File: config.mk
export PLATFORM = asap7
export DESIGN_NAME = if_id_decode_flat
export DESIGN_NICKNAME = d
export VERILOG_FILES = /design/src/rtl/if_id_decode_if.sv /design/src/rtl/if_id_decode.sv /design/src/flat_wrapper.sv
export SDC_FILE = /design/constraint.sdc
export NUM_CORES = 1
export LEC_CHECK = 0
export BUFFER_PORTS_ARGS = -buffer_cell BUFx4_ASAP7_75t_R
export CAP_MARGIN = 15
export CORE_ASPECT_RATIO = 0.9
export CORE_MARGIN = 1.5
export CORE_UTILIZATION = 46
export CORNER = BC
export CTS_CLUSTER_SIZE = 12
export DETAILED_ROUTE_END_ITERATION = 8
export PLACE_DENSITY = 0.9
export SLEW_MARGIN = 30
export SYNTH_ARGS = -nofsm -noshare
export SYNTH_HDL_FRONTEND = slang
export SYNTH_SLANG_ARGS = --single-unit
File: constraint.sdc
# times in ps, capacitances in fF
create_clock -name clk -period 190 [get_ports clk]
set_input_delay 57 -clock clk [delete_from_list [all_inputs] [get_ports clk]]
set_output_delay 57 -clock clk [all_outputs]
set_load 1 [all_outputs]
File: src/rtl/if_id_decode_if.sv
// Fetch-to-decode bundle: fetch/hazard inputs into the IF/ID register and the
// decoded instruction fields and controls coming back out.
interface if_id_decode_if #(
  parameter int PC_WIDTH = 32
);
  logic                in_valid;
  logic [31:0]         in_instr;
  logic [PC_WIDTH-1:0] in_pc;
  logic                stall;
  logic                flush;
  logic                in_ready;
  logic                out_valid;
  logic [31:0]         out_instr;
  logic [PC_WIDTH-1:0] out_pc;
  logic [5:0]          opcode;
  logic [5:0]          funct;
  logic [4:0]          rs;
  logic [4:0]          rt;
  logic [4:0]          rd;
  logic [4:0]          shamt;
  logic [15:0]         imm;
  logic                sign_ext;
  logic                reg_write;
  logic                reg_dst;
  logic                alu_src;
  logic                mem_read;
  logic                mem_write;
  logic                branch;
  logic                jump;
  logic                illegal;

  modport master (
    output in_valid, in_instr, in_pc, stall, flush,
    input  in_ready, out_valid, out_instr, out_pc, opcode, funct, rs, rt, rd,
           shamt, imm, sign_ext, reg_write, reg_dst, alu_src, mem_read,
           mem_write, branch, jump, illegal
  );

  modport slave (
    input  in_valid, in_instr, in_pc, stall, flush,
    output in_ready, out_valid, out_instr, out_pc, opcode, funct, rs, rt, rd,
           shamt, imm, sign_ext, reg_write, reg_dst, alu_src, mem_read,
           mem_write, branch, jump, illegal
  );
endinterface

File: src/rtl/if_id_decode.sv
// IF/ID pipeline register with flush/stall priority and combinational MIPS-style
// field slicing and control decode from the registered instruction word.
module if_id_decode #(
  parameter int          PC_WIDTH  = 32,
  parameter logic [31:0] NOP_INSTR = 32'h0000_0000
) (
  input  logic          clk,
  input  logic          rst_n,
  if_id_decode_if.slave bus
);

  typedef struct packed {
    logic sign_ext;
    logic reg_write;
    logic reg_dst;
    logic alu_src;
    logic mem_read;
    logic mem_write;
    logic branch;
    logic jump;
    logic illegal;
  } ctrl_t;

  function automatic ctrl_t decode_ctrl(input logic [5:0] op);
    ctrl_t c;
    c = '0;
    case (op)
      6'h00: begin c.reg_write = 1'b1; c.reg_dst = 1'b1; end
      6'h08, 6'h09, 6'h0A, 6'h0B: begin
        c.reg_write = 1'b1; c.alu_src = 1'b1; c.sign_ext = 1'b1;
      end
      6'h0C, 6'h0D, 6'h0E, 6'h0F: begin
        c.reg_write = 1'b1; c.alu_src = 1'b1;
      end
      6'h23: begin
        c.reg_write = 1'b1; c.alu_src = 1'b1; c.mem_read = 1'b1; c.sign_ext = 1'b1;
      end
      6'h2B: begin c.alu_src = 1'b1; c.mem_write = 1'b1; c.sign_ext = 1'b1; end
      6'h04, 6'h05: begin c.branch = 1'b1; c.sign_ext = 1'b1; end
      6'h02: c.jump = 1'b1;
      6'h03: begin c.jump = 1'b1; c.reg_write = 1'b1; end
      default: c.illegal = 1'b1;
    endcase
    return c;
  endfunction

  logic                vld_p1;
  logic [31:0]         instr_p1;
  logic [PC_WIDTH-1:0] pc_p1;
  ctrl_t               ctrl;

  assign bus.in_ready = !bus.stall;

  // Stage p0 -> p1: flush beats stall beats load; a bubble keeps the old pc
  always_ff @(posedge clk or negedge rst_n) begin
    if (!rst_n) begin
      vld_p1   <= 1'b0;
      instr_p1 <= NOP_INSTR;
      pc_p1    <= '0;
    end else if (bus.flush) begin
      vld_p1   <= 1'b0;
      instr_p1 <= NOP_INSTR;
      pc_p1    <= '0;
    end else if (!bus.stall) begin
      if (bus.in_valid) begin
        vld_p1   <= 1'b1;
        instr_p1 <= bus.in_instr;
        pc_p1    <= bus.in_pc;
      end else begin
        vld_p1   <= 1'b0;
        instr_p1 <= NOP_INSTR;
      end
    end
  end

  // Stage p1 decode: controls are forced low whenever the slot is empty
  always_comb begin
    ctrl = '0;
    if (vld_p1) ctrl = decode_ctrl(instr_p1[31:26]);
  end

  assign bus.out_valid = vld_p1;
  assign bus.out_instr = instr_p1;
  assign bus.out_pc    = pc_p1;
  assign bus.opcode    = instr_p1[31:26];
  assign bus.rs        = instr_p1[25:21];
  assign bus.rt        = instr_p1[20:16];
  assign bus.rd        = instr_p1[15:11];
  assign bus.shamt     = instr_p1[10:6];
  assign bus.funct     = instr_p1[5:0];
  assign bus.imm       = instr_p1[15:0];
  assign bus.sign_ext  = ctrl.sign_ext;
  assign bus.reg_write = ctrl.reg_write;
  assign bus.reg_dst   = ctrl.reg_dst;
  assign bus.alu_src   = ctrl.alu_src;
  assign bus.mem_read  = ctrl.mem_read;
  assign bus.mem_write = ctrl.mem_write;
  assign bus.branch    = ctrl.branch;
  assign bus.jump      = ctrl.jump;
  assign bus.illegal   = ctrl.illegal;

endmodule

File: src/flat_wrapper.sv
// flat-port wrapper written by rule: the top's interface ports become plain ports
module if_id_decode_flat 
#(
  parameter int          PC_WIDTH  = 32,
  parameter logic [31:0] NOP_INSTR = 32'h0000_0000
)
  (clk, rst_n, bus_in_valid, bus_in_instr, bus_in_pc, bus_stall, bus_flush, bus_in_ready, bus_out_valid, bus_out_instr, bus_out_pc, bus_opcode, bus_funct, bus_rs, bus_rt, bus_rd, bus_shamt, bus_imm, bus_sign_ext, bus_reg_write, bus_reg_dst, bus_alu_src, bus_mem_read, bus_mem_write, bus_branch, bus_jump, bus_illegal);
  if_id_decode_if #(.PC_WIDTH(PC_WIDTH)) bus_i ();
  input  logic clk;
  input  logic rst_n;
  input wire logic [$bits(bus_i.in_valid)-1:0] bus_in_valid;
  input wire logic [$bits(bus_i.in_instr)-1:0] bus_in_instr;
  input wire logic [$bits(bus_i.in_pc)-1:0] bus_in_pc;
  input wire logic [$bits(bus_i.stall)-1:0] bus_stall;
  input wire logic [$bits(bus_i.flush)-1:0] bus_flush;
  output wire logic [$bits(bus_i.in_ready)-1:0] bus_in_ready;
  output wire logic [$bits(bus_i.out_valid)-1:0] bus_out_valid;
  output wire logic [$bits(bus_i.out_instr)-1:0] bus_out_instr;
  output wire logic [$bits(bus_i.out_pc)-1:0] bus_out_pc;
  output wire logic [$bits(bus_i.opcode)-1:0] bus_opcode;
  output wire logic [$bits(bus_i.funct)-1:0] bus_funct;
  output wire logic [$bits(bus_i.rs)-1:0] bus_rs;
  output wire logic [$bits(bus_i.rt)-1:0] bus_rt;
  output wire logic [$bits(bus_i.rd)-1:0] bus_rd;
  output wire logic [$bits(bus_i.shamt)-1:0] bus_shamt;
  output wire logic [$bits(bus_i.imm)-1:0] bus_imm;
  output wire logic [$bits(bus_i.sign_ext)-1:0] bus_sign_ext;
  output wire logic [$bits(bus_i.reg_write)-1:0] bus_reg_write;
  output wire logic [$bits(bus_i.reg_dst)-1:0] bus_reg_dst;
  output wire logic [$bits(bus_i.alu_src)-1:0] bus_alu_src;
  output wire logic [$bits(bus_i.mem_read)-1:0] bus_mem_read;
  output wire logic [$bits(bus_i.mem_write)-1:0] bus_mem_write;
  output wire logic [$bits(bus_i.branch)-1:0] bus_branch;
  output wire logic [$bits(bus_i.jump)-1:0] bus_jump;
  output wire logic [$bits(bus_i.illegal)-1:0] bus_illegal;
  assign bus_i.in_valid = bus_in_valid;
  assign bus_i.in_instr = bus_in_instr;
  assign bus_i.in_pc = bus_in_pc;
  assign bus_i.stall = bus_stall;
  assign bus_i.flush = bus_flush;
  assign bus_in_ready = bus_i.in_ready;
  assign bus_out_valid = bus_i.out_valid;
  assign bus_out_instr = bus_i.out_instr;
  assign bus_out_pc = bus_i.out_pc;
  assign bus_opcode = bus_i.opcode;
  assign bus_funct = bus_i.funct;
  assign bus_rs = bus_i.rs;
  assign bus_rt = bus_i.rt;
  assign bus_rd = bus_i.rd;
  assign bus_shamt = bus_i.shamt;
  assign bus_imm = bus_i.imm;
  assign bus_sign_ext = bus_i.sign_ext;
  assign bus_reg_write = bus_i.reg_write;
  assign bus_reg_dst = bus_i.reg_dst;
  assign bus_alu_src = bus_i.alu_src;
  assign bus_mem_read = bus_i.mem_read;
  assign bus_mem_write = bus_i.mem_write;
  assign bus_branch = bus_i.branch;
  assign bus_jump = bus_i.jump;
  assign bus_illegal = bus_i.illegal;
  if_id_decode #(.PC_WIDTH(PC_WIDTH), .NOP_INSTR(NOP_INSTR)) u_core (.clk(clk), .rst_n(rst_n), .bus(bus_i));
endmodule
### After elaboration in Yosys (flattened, before gate mapping)

Cells that the tools add are included.

| storage, ports and cells | value |
|---|---|
| register bits | 65 |
| bits of input ports | 69 |
| output and inout port bits | 123 |
| logic and storage cells | 47 |

| cells by class | value |
|---|---|
| eq/ne operators | 15 |
| mux-type cells | 19 |
| reductions and logical operators | 10 |

Operators by type and width:

| cell | count |
|---|---|
| $mux W32 | 6 |
| $eq A6 B4 Y1 const B | 8 |
| $reduce_or A15 Y1 | 1 |
| $eq A6 B2 Y1 const B | 2 |
| $eq A6 B3 Y1 const B | 2 |
| $eq A6 B6 Y1 const B | 2 |
| $mux W1 | 12 |
| $reduce_or A11 Y1 | 1 |
| $reduce_or A10 Y1 | 1 |
| $mux W9 | 1 |
| $reduce_or A8 Y1 | 1 |
| $logic_not A6 Y1 | 1 |
| $reduce_or A2 Y1 | 2 |
| $ne A2 B1 Y1 const B | 1 |
| $reduce_and A2 Y1 | 1 |
| $reduce_bool A2 Y1 | 1 |
| $logic_not A1 Y1 | 1 |

### Depth between registers and ports, before layout

Gate-level depths: netlist (run 1).

| depth | value |
|---|---|
| depth after elaboration | 4 |
| gate-level depth with buffers | 5 |

### Least setup slack after synthesis (run 1)

Ideal clock, no wire load.

| timing path | value |
|---|---|
| path type | flip-flop to output port |
| start point | register u_core.instr_p1[31], in the netlist u_core.bus.out_instr[31] |
| end point | output port bus_sign_ext |
| arrival time | 119.3 ps |
| data required time | 133.0 ps |
| slack | 13.7 ps |
| cell stages (with the launch flop) | 5 |
| buffers on the path | 0 |
| path through | DFFASRHQNx1 INVx1 AND3x1 AO21x1 OA211x2 |

| on the way | value |
|---|---|
| longest elaborated chain between the ends | 4 |
| elaborated cells between the ends (all ways) | 11 |

RTL lines:

| element | line | text |
|---|---|---|
| start, declared | if_id_decode.sv:48 | `logic [31:0] instr_p1;` |
| start signal, assigned | if_id_decode.sv:67 | `instr_p1 <= bus.in_instr;` |
| $eq A6 B4 Y1, or another cell as far along | if_id_decode.sv:27 | `case (op)` |
| $reduce_or A8 Y1 (no line) * | n/a |  |
| $mux W1 * | if_id_decode.sv:27 |  |
| $mux W9 * | if_id_decode.sv:79 | `if (vld_p1) ctrl = decode_ctrl(instr_p1[31:26]);` |
| end, declared | flat_wrapper.sv:27 | `output wire logic [$bits(bus_i.sign_ext)-1:0] bus_sign_ext;` |

Mark *: on every way between the ends. The rest lies on a longest branch, timed or not.

### Worst setup path in the final report (run 1)

| timing path | value |
|---|---|
| start point | register u_core.instr_p1[27], in the netlist u_core.bus.out_instr[27] |
| end point | output port bus_sign_ext |

Same word-level chain as after synthesis.

==> run summary, run 1 <==
outcome = complete, but fails checks
failing checks = setup timing
Detailed Route WL = 1240 um
critical path type = register to output port
NumNets Final = 582
critical path data arrival time = 184 ps
RSZ-0062 raised after global routing = yes
drt pass-1 iters = 4
setup TNS = -477 ps
Slowest cell on crit path = DFFASRHQNx1
Initial DRC Count = 68
Syn Inst Count = 287
dpl hpwl = 986 um
number of global-route vias before repair = 3,657
full die area = 164 um^2
Fill cells = 432
htree depth = 3
Clock Skew = 0 ps
depth of the worst register-to-register path = 5
Synth-to-Final Area Change = 54.9%
Final setup viols = 20
Netlist cell types = 24
Congestion Overflow GR = 0
cells along the critical path = NOR2x1 -> AND3x1 -> AO21x1 -> OA211x2 -> BUFx6f
Power Dens Cells = 13,600 mW/mm^2
Max Freq = 4150 MHz
Die Wd = 13.3 um
CTS tree = built
first-pass GRT wire length = 1940 um
Seq/Total Area, Yosys = 55.9%
Port-buffer cells = 191
CP peak stage delay = 52 ps
maximum capacitance violations = 0
final worst slack = -50.9 ps
final period utilization = 127%
Core Box Area = 91.4 um^2
ys flop type = DFFASRHQNx1
CP Depth = 5
largest net degree at the start of global routing = 66
Syn Std Cell Area = 44.0 um^2
Wirelength per Cell = 2.11 um
reg-to-reg slack, setup = 60 ps
CTS Root Buffer Type = BUFx2
worst flop-to-flop path startpoint = u_core.bus.out_instr[27]
Vias = 3,656
CTS Hold Bufs = 0
endpoints failing hold = 0
#FFs+latches synth = 65
final RePlAce weighted congestion = 0.581
clock slew seen by the registers of the worst setup and hold paths = 29 ps
ratio of cells with drive above 1 in the final layout = 54.8%
CP startpoint kind = register
Die Ht = 12.3 um
Worst Hold Class = primary input to async pin
Rows = 33
Max FO, Critical Path = 3
async set-reset flop share out of synthesis = 100%
Longest Clk Path Bufs = 2
CP Capture Type = output port
LEAKAGE = 37.7 nW
Initial Util = 48.2%
dpl ws = -6.88 ps
Via density = 6.26
# DRC = 0
antenna cells = 0
CP required = 133 ps
Buffers & Inverters on Critical Path = 1
minimum clock period = 241 ps
VDD IR max = 5.80 mV
clock latency on the worst-skew pair = 46 ps
Slew Viols, Final = 0
Sink Count = 65
Final ANT Viol Nets = 0
Avg Cell Area, Syn = 0.153 um^2
Synth Warn # = 1
crit path to = bus_sign_ext
GR Util All Layers = 9.31%
Top Ports = 192
CTS Buf Count = 9
Worst Setup SP = u_core.bus.out_instr[27]
Top Family by Delay on Critical Path = flip-flops
measured slew at the worst slew-check pin = 134 ps
Slew HR = 58.2%
FF-to-FF End = u_core.bus.out_instr[27]
## where the power goes
part | internal (W) | total (W) | switching [W]
Clock | 0.000124 | 0.000337 | 0.000213
Combinational | 0.000145 | 0.000245 | 0.000101
Sequential | 0.000340 | 0.000349 | 0.00000846
Total | 0.000609 | 0.000931 | 0.000323
## metal layers
metal	up-vias	wire, um	track usage [%]
M5	0	121	5.59
M3	338	557	17.7
M7	-	0	0
M1	1310	-	-
M4	108	175	5.33
M6	0	0	0
M2	1900	380	17.6
## synthesized netlist by cell type (2+ instances only)
cell | count | area (um^2)
AND2x2 | 2 | 0.175
AND3x1 | 7 | 0.612
AND4x1 | 2 | 0.204
AND5x1 | 2 | 0.233
AO21x1 | 3 | 0.262
AO22x2 | 32 | 4.67
AO32x1 | 32 | 3.73
BUFx12f | 2 | 0.525
BUFx2 | 59 | 4.30
BUFx4f | 3 | 0.350
DFFASRHQNx1 | 65 | 24.6
INVx1 | 64 | 2.80
INVx2 | 2 | 0.117
OA211x2 | 2 | 0.233
## flip-flops by register name, summed over array words and instances (netlist names)
| signal | flops |
|---|---|
| u_core.bus.out_pc | 32 |
| u_core.bus.out_valid | 1 |
| u_core.bus.out_instr | 32 |
## metrics by stage
stage / std cells / hold WS, ps / util (%) / total power [W] / cell area, um^2
after global routing: 584 / 19.6 / 74.7 / 0.000967 / 68.2
after detailed placement: 562 / 46.1 / 70.9 / 0.000594 / 64.8
after floorplan: 351 / 40.1 / - / 0.000465 / 46.8
after CTS: 583 / 22.7 / 74.3 / 0.000934 / 67.9
after global placement: 562 / 45.7 / 70.9 / 0.000590 / 64.8
final: 584 / 22.2 / 74.7 / 0.000931 / 68.2
## layout make-up
class | instances | area [um^2] | share of cell area (%)
Tie cell | 65 | 2.84 | 4.17
Sequential cell | 65 | 24.6 | 36.1
Inverter | 67 | 3.18 | 4.66
Tap cell | 66 | 1.92 | 2.82
Clock buffer | 10 | 0.889 | 1.30
Multi-Input combinational cell | 89 | 11.1 | 16.2
Timing Repair Buffer | 216 | 22.9 | 33.6
Clock inverter | 6 | 0.787 | 1.15
## logic make-up (layout without fill, tap and decap cells)
kind of cell | after synthesis | after routing | synth area share, %
other | 1 | 65 | 0.0993
and+or+nand+nor | 17 | 17 | 3.84
buffers and inverters | 132 | 299 | 18.9
AOI/OAI and AO/OA | 72 | 72 | 21.2
DFF | 65 | 65 | 55.9
## how the worst min path moves through the flow
stage	startpoint	end	slack, ps	cells past startpoint
2_1_floorplan	rst_n	u_core.bus.out_instr[0]	40	0
3_3_place_gp	u_core.bus.out_pc[28]	u_core.bus.out_pc[28]	46	2
3_5_place_dp	u_core.bus.out_pc[31]	u_core.bus.out_pc[31]	46	2
4_1_cts	bus_in_instr[20]	u_core.bus.out_instr[20]	23	2
5_1_grt	bus_in_instr[25]	u_core.bus.out_instr[25]	20	2
6_report	rst_n	u_core.bus.out_pc[20]	22	1
## timing repair
action | in CTS | in global routing
endpoints found under the setup margin | 22 | 32
resized for setup | 45 | 11
setup buffers | 7 | 2
pin swaps | 8 | 4
gates cloned | 0 | 0
## placed cells by master, fill, tap and decap left out, types with 3 or more instances in the layout
cell	synthesis	final
BUFx4	0	172
DFFASRHQNx1	65	65
TIEHIx1	1	65
INVx1	64	55
AO22x2	32	33
AO32x1	32	32
BUFx6f	1	24
BUFx3	0	16
BUFx2	59	9
INVx2	2	8
AND3x1	7	6
INVx4	1	4
INVx3	0	3
AO21x1	3	3
BUFx4f	3	3
## worst register-to-register path, stage by stage, from the launching register on
cell and delay [ps]:
DFFASRHQNx1 52, BUFx3 20, INVx3 7, BUFx6f 13, BUFx3 12, AO32x1 17
Power figures use the tool's default switching activity.
==> run 2, diff against run 1 <==
- CORE_MARGIN: 1.5 -> 1
==> run 2 against run 1 <==
The run still ends with setup timing unresolved. Flip-flop and latch count stayed put. Critical path depth unchanged. Maximum frequency grew 0.16%. Combinational power about the same. Largest cell class unchanged. Utilization shrank 2.0 points. Non-clock buffer count is 3 higher. Global-route usage rose by 0.91 points. Final cell count grew 0.86%. Critical path type unchanged. Die area down 15%. Wire length shrank 5.3%. Critical endpoint unchanged. Clock skew stayed put.
==> run summary, run 2 (synthesized netlist as in run 1, its figures left out) <==
Power Dens Cells = 13,300 mW/mm^2 (-2.4%)
Wirelength per Cell = 1.99 um (-6.1%)
Sw Share = 34.3% (-0.36 points)
cells along the critical path = NOR2x1 -> AND3x1 -> AO21x1 -> OA211x2 -> BUFx6f
Top Ports = 192 (unchanged)
final non-filler cell total = 589 (+0.86%)
# DRC = 0 (unchanged)
Rows = 34 (+3.0%)
LEAKAGE = 37.9 nW (+0.64%)
critical path type = register to output port
Synth-to-Final Area Change = 55.4%
htree depth = 3 (unchanged)
failing checks = setup timing
largest net degree at the start of global routing = 66 (unchanged)
CP required = 133 ps (about the same)
NumNets Final = 585 (+0.52%)
full die area = 139 um^2 (-15%)
Final setup viols = 22 (+10%)
Final Cell Area = 68.4 um^2 (+0.28%)
Buffers & Inverters on Critical Path = 1 (unchanged)
CTS tree = built
Slew HR = 63.0% (+4.8 points)
Max Freq = 4160 MHz (+0.16%)
outcome = complete, but fails checks
ratio of cells with drive above 1 in the final layout = 54.3% (-0.51 points)
Initial Util = 46.8% (-1.4 points)
final RePlAce weighted congestion = 0.569 (-2.0%)
Via density = 6.25 (-0.14%)
dpl hpwl = 897 um (-9.1%)
measured slew at the worst slew-check pin = 119 ps (-15.2 ps)
Port-buffer cells = 191 (unchanged)
Detailed Route WL = 1170 um (-5.3%)
post-layout power = 0.000911 W (-2.1%)
DP Cell Count = 564 (+0.36%)
CP startpoint kind = register
internal power = 0.000599 W (-1.6%)
most frequent cells in the layout = 171 x BUFx4, 65 x DFFASRHQNx1, 65 x TIEHIx1
Longest Clk Path Bufs = 2 (unchanged)
Clock Power Share = 34.6% (-1.6 points)
Die Wd = 12.3 um (-7.5%)
drt pass-1 iters = 4 (unchanged)
Vias = 3,682 (+0.71%)
combinational share of power = 27.2% (+0.9 points)
Top Family by Delay on Critical Path = flip-flops
Sink Count = 65 (unchanged)
GR Util All Layers = 10.2% (+0.91 points)
clock slew seen by the registers of the worst setup and hold paths = 28 ps (about the same)
Initial DRC Count = 102 (+50%)
final worst slack = -50.5 ps (+0.390 ps)
Fin Hold WS = 24.8 ps (+2.62 ps)
share of power burned in registers = 38.3% (+0.8 points)
CTS Root Buffer Type = BUFx2
clock latency on the worst-skew pair = 45 ps (about the same)
maximum capacitance violations = 0 (unchanged)
Die Ht = 11.3 um (-8.1%)
critical path data arrival time = 183 ps (about the same)
Max FO, Critical Path = 4 (+1)
Worst Hold Class = primary input to register
CTS Hold Bufs = 0 (unchanged)
number of global-route vias before repair = 3,660 (+0.082%)
Final ANT Viol Nets = 0 (unchanged)
RSZ-0062 raised after global routing = yes
P_sw = 0.000312 W (-3.1%)
Clock Skew = 0 ps (unchanged)
endpoints failing hold = 0 (unchanged)
CP Capture Type = output port
minimum clock period = 240 ps (-0.390 ps)
first-pass GRT wire length = 1790 um (-7.7%)
placed cell area = 65.0 um^2 (+0.27%)
Core Box Area = 94.2 um^2 (+3.0%)
final period utilization = 127% (-0.21 points)
Slew Viols, Final = 0 (unchanged)
VDD IR max = 4.84 mV (-17%)
Congestion Overflow GR = 0 (unchanged)
CTS Buf Count = 9 (unchanged)
Final Core Density = 72.7% (-2.0 points)
most common cell after layout, fill and taps aside = BUFx4
CP peak stage delay = 54 ps (+2 ps)
Slowest cell on crit path = DFFASRHQNx1
antenna cells = 0 (unchanged)
[run 2: cell types whose count changed in the layout (fill, tap and decap cells not counted), sizes merged]
| cell | delta |
|---|---|
| CKINVDC | -1 |
| BUF | +4 |
[run 2: worst reg2reg max path: stages, from the launching register on]
cell	delay [ps]
DFFASRHQNx1	54
INVx1	18
BUFx3	19
BUFx3	13
AO32x1	18
[run 2: repair_timing]
action	CTS	global route
cloned	0	0
setup endpoints to repair	22	23
pin swaps	9	2
setup buffers	9	3
gates resized for setup	43	5
[run 2: routing by layer]
metal	GRT usage, %	up-vias	share of wire, %	routed length, um
M2	19.6	1881	29	343
M5	5.71	0	8.2	96
M4	4.93	114	13	156
M7	0	-	0	0
M1	-	1316	-	-
M6	0	0	0	0
M3	20.3	371	49	573
[run 2: power groups by stage]
| stage | Sequential (W) | Combinational (W) | Clock (W) |
|---|---|---|---|
| 2_1_floorplan | 0.000359 | 0.000106 | 0 |
| 3_3_place_gp | 0.000359 | 0.000231 | 0 |
| 3_5_place_dp | 0.000359 | 0.000234 | 0 |
| 4_1_cts | 0.000349 | 0.000246 | 0.000317 |
| 5_1_grt | 0.000350 | 0.000258 | 0.000334 |
| 6_report | 0.000349 | 0.000247 | 0.000315 |
[run 2: path summary, 6_finish.rpt]
path	start	endpoint	slack [ps]	cells past startpoint
worst min-delay path	bus_in_instr[5]	u_core.bus.out_instr[5]	25	2
worst min register to register	u_core.bus.out_pc[16]	u_core.bus.out_pc[16]	47	2
max in group asynchronous	rst_n	u_core.bus.out_instr[26]	130	1
worst max-delay path	u_core.bus.out_instr[27]	bus_sign_ext	-50	5
worst max register to register	u_core.bus.out_instr[27]	u_core.bus.out_instr[27]	59	4
min in group asynchronous	rst_n	u_core.bus.out_pc[15]	26	1
[run 2: through the flow]
step | worst slack (ps) | setup TNS [ps]
finish | -50.5 | -493
floorplan | 13.7 | 0
global route | -56.3 | -629
CTS | -51.7 | -485
detailed placement | -4.69 | -5.35
global placement | -2.46 | -2.46
[run 2: final cells by class]
class                           count  area, um^2
Tap cell                           68        1.98
Clock inverter                      5       0.467
Clock buffer                       11       0.904
Multi-Input combinational cell     89        11.3
Inverter                           67        3.11
Sequential cell                    65        24.6
Timing Repair Buffer              219        23.2
Tie cell                           65        2.84
Fill cell                         437        25.7
==> run 3, diff against run 2 <==
- ABC_AREA: unset -> 1
- CORE_UTILIZATION: 46 -> 47
- PLACE_DENSITY: 0.9 -> 0.92
==> run 3 against run 2 <==
The run still ends with setup timing unresolved. Sequential power hardly changed. Highest routed layer unchanged. Synthesized cell count grew 2.8%. Final cell count grew 0.34%. Sequential share of layout area shrank 0.14 points. Design area is 0.38% higher. Die area barely moved. Global-route usage decreased by 0.25 points. Clock power up 13%. Via count down 3.9%.
==> run summary, run 3 <==
outcome = complete, but fails checks
failing checks = setup timing
CP Capture Type = output port
final period utilization = 127% (+0.35 points)
largest net degree at the start of global routing = 66 (unchanged)
depth of the worst register-to-register path = 4 (unchanged)
most frequent cell after synthesis = INVx1
final worst slack = -51.1 ps (-0.670 ps)
drt pass-1 iters = 3 (-1)
Syn Std Cell Area = 45.0 um^2 (+2.2%)
critical path data arrival time = 184 ps (about the same)
CTS Buf Count = 9 (unchanged)
area leader, netlist = DFFASRHQNx1
Slowest cell on crit path = DFFASRHQNx1
Syn Inst Count = 295 (+2.8%)
Port-buffer cells = 191 (unchanged)
endpoints failing hold = 0 (unchanged)
Yosys top cell area share = 54.7% (-1.2 points)
clock slew seen by the registers of the worst setup and hold paths = 25 ps (-3 ps)
dpl hpwl = 884 um (-1.5%)
most frequent cells in the layout = 172 x BUFx4, 65 x DFFASRHQNx1, 65 x TIEHIx1
reg-to-reg slack, setup = 67 ps (+8 ps)
VDD IR max = 4.96 mV (+2.4%)
Slew Viols, Final = 0 (unchanged)
Die Wd = 12.3 um (about the same)
full die area = 139 um^2 (about the same)
WHS Endpoint = u_core.bus.out_pc[26]
critical path type = register to output port
Synth-to-Final Area Change = 52.6%
Top Ports = 192 (unchanged)
Final Core Density = 72.9% (+0.28 points)
Rows = 34 (unchanged)
simple-gate share of the synthesized area = 5.28% (+1.4 points)
xor/xnor share of the synthesized area = 0% (unchanged)
GR Util All Layers = 9.97% (-0.25 points)
# DRC = 0 (unchanged)
largest cells by area after synthesis = DFFASRHQNx1 55%, AO22x2 16%, BUFx2 8.9%
post-synthesis adder-cell area fraction = 0% (unchanged)
Worst Hold Class = primary input to register
Detailed Route WL = 1140 um (-2.5%)
Compound-Gate Fraction of Synth Area = 22.0% (+0.77 points)
combinational share of power = 25.6% (-1.6 points)
CP startpoint kind = register
Longest Clk Path Bufs = 2 (unchanged)
Top cell by count, worst path = NOR2x1
Sink Count = 65 (unchanged)
placed cell area = 65.6 um^2 (+0.83%)
Wirelength per Cell = 1.93 um (-2.8%)
cells along the critical path = BUFx3 -> NAND3x1 -> NOR2x1 -> NOR2x1 -> INVx1 -> NOR2x1 -> BUFx4f
Sw Share = 30.3% (-3.9 points)
htree depth = 3 (unchanged)
Power Dens Cells = 13,800 mW/mm^2 (+3.6%)
Die Ht = 11.3 um (about the same)
ys flop type = DFFASRHQNx1
Final Cell Area = 68.7 um^2 (+0.38%)
Max Freq = 4150 MHz (-0.28%)
Netlist cell types = 18 (-25%)
FF-to-FF End = u_core.bus.out_instr[30]
LEAKAGE = 37.2 nW (-1.9%)
RSZ-0062 raised after global routing = yes
Seq/Total Area, Yosys = 54.7% (-1.2 points)
number of global-route vias before repair = 3,489 (-4.7%)
share of power burned in registers = 36.9% (-1.4 points)
Initial Util = 47.8% (+1.0 points)
Initial DRC Count = 83 (-19%)
Fin Hold WS = 25.3 ps (+0.459 ps)
Synth Warn # = 1 (unchanged)
Final setup viols = 19 (-14%)
internal power = 0.000660 W (+10%)
CP peak stage delay = 50 ps (-4 ps)
async set-reset flop share out of synthesis = 100% (unchanged)
Hold Startpoint = bus_in_pc[26]
clock latency on the worst-skew pair = 45 ps (about the same)
maximum capacitance violations = 0 (unchanged)
first-pass GRT wire length = 1740 um (-2.7%)
Via density = 5.98 (-4.3%)
Clock Power Share = 37.5% (+2.9 points)
CP required = 133 ps (about the same)
ratio of cells with drive above 1 in the final layout = 55.1% (+0.75 points)
Clock Skew = 0 ps (unchanged)
Core Box Area = 94.2 um^2 (unchanged)
worst flop-to-flop path startpoint = u_core.bus.out_instr[30]
final RePlAce weighted congestion = 0.556 (-2.3%)
CTS Root Buffer Type = BUFx2
Worst Setup SP = u_core.bus.out_instr[27]
most common cell after layout, fill and taps aside = BUFx4
Fill cells = 433 (-0.92%)
minimum clock period = 241 ps (+0.670 ps)
CTS tree = built
Max FO, Critical Path = 3 (-1)
Slew HR = 57.8% (-5.1 points)
P_sw = 0.000287 W (-8.0%)
Congestion Overflow GR = 0 (unchanged)
antenna cells = 0 (unchanged)
Post-synth top cells = 68 x INVx1, 65 x DFFASRHQNx1, 55 x BUFx2
Avg Cell Area, Syn = 0.153 um^2 (-0.55%)
largest family of logic cells by synthesized area = compound AO/OA/AOI/OAI gates
measured slew at the worst slew-check pin = 135 ps (+16.4 ps)
Final ANT Viol Nets = 0 (unchanged)
Vias = 3,537 (-3.9%)
Hold Crit Depth = 2 (unchanged)
#FFs+latches synth = 65 (unchanged)
NumNets Final = 587 (+0.34%)
CTS Hold Bufs = 0 (unchanged)
==> run 3: how the worst max path moves through the flow <==
stage          slack (ps)           to
2_1_floorplan          13  bus_illegal
3_3_place_gp           -3  bus_illegal
3_5_place_dp           -6  bus_illegal
4_1_cts               -52  bus_illegal
5_1_grt               -58  bus_illegal
6_report              -51  bus_illegal
==> run 3: cell families after synthesis <==
kind of cell | count (synthesis)
AOI/OAI and AO/OA | 71
buffers and inverters | 132
DFF | 65
other | 1
and+or+nand+nor | 26
==> run 3: layer usage <==
layer | track usage, % | wire length, um | part of all wire (%) | up-vias
M7 | 0 | 0 | 0 | -
M2 | 18.9 | 334 | 29 | 1812
M1 | - | - | - | 1279
M6 | 0 | 0 | 0 | 0
M5 | 5.56 | 100 | 8.8 | 0
M3 | 19.4 | 535 | 47 | 338
M4 | 5.60 | 170 | 15 | 108
==> run 3: timing repair <==
action | 4_1_cts | 5_1_grt
setup buffers | 2 | 5
pin swaps | 3 | 8
gates resized for setup | 31 | 13
endpoints found under the setup margin | 20 | 22
==> run 3: area by class of cell <==
class                   instances  area [um^2]  share of cell area [%]
flip-flops and latches         65         24.6                    35.9
repair buffers                209         22.0                    32.0
multi-input cells              97         12.3                    18.0
inverters                      71         3.32                    4.84
tie cells                      65         2.84                    4.14
well taps                      68         1.98                    2.89
clock buffers                  15         1.52                    2.21
clock inverters                 1       0.0729                   0.106
==> run 3: critical path: cells and delay by family (launching register included) <==
kind	cells	cell delay, ps
and+or+nand+nor	4	48
DFF	1	50
buffers and inverters	3	41
==> run 3: power groups by stage <==
| stage | Sequential (W) | Combinational, W | Clock, W |
|---|---|---|---|
| finish | 0.000349 | 0.000243 | 0.000356 |
| global placement | 0.000359 | 0.000230 | 0 |
| global route | 0.000350 | 0.000254 | 0.000373 |
| detailed placement | 0.000360 | 0.000233 | 0 |
| floorplan | 0.000359 | 0.000107 | 0 |
| CTS | 0.000350 | 0.000238 | 0.000357 |
==> run 3: through the flow <==
| step | cells | setup TNS, ps | setup slack, ps | total power (W) |
|---|---|---|---|---|
| after floorplan | 359 | 0 | 13.4 | 0.000467 |
| after global placement | 568 | -2.58 | -2.58 | 0.000589 |
| after detailed placement | 568 | -7.39 | -6.12 | 0.000593 |
| after CTS | 586 | -457 | -51.9 | 0.000945 |
| after global routing | 591 | -551 | -58.2 | 0.000976 |
| final | 591 | -436 | -51.1 | 0.000948 |
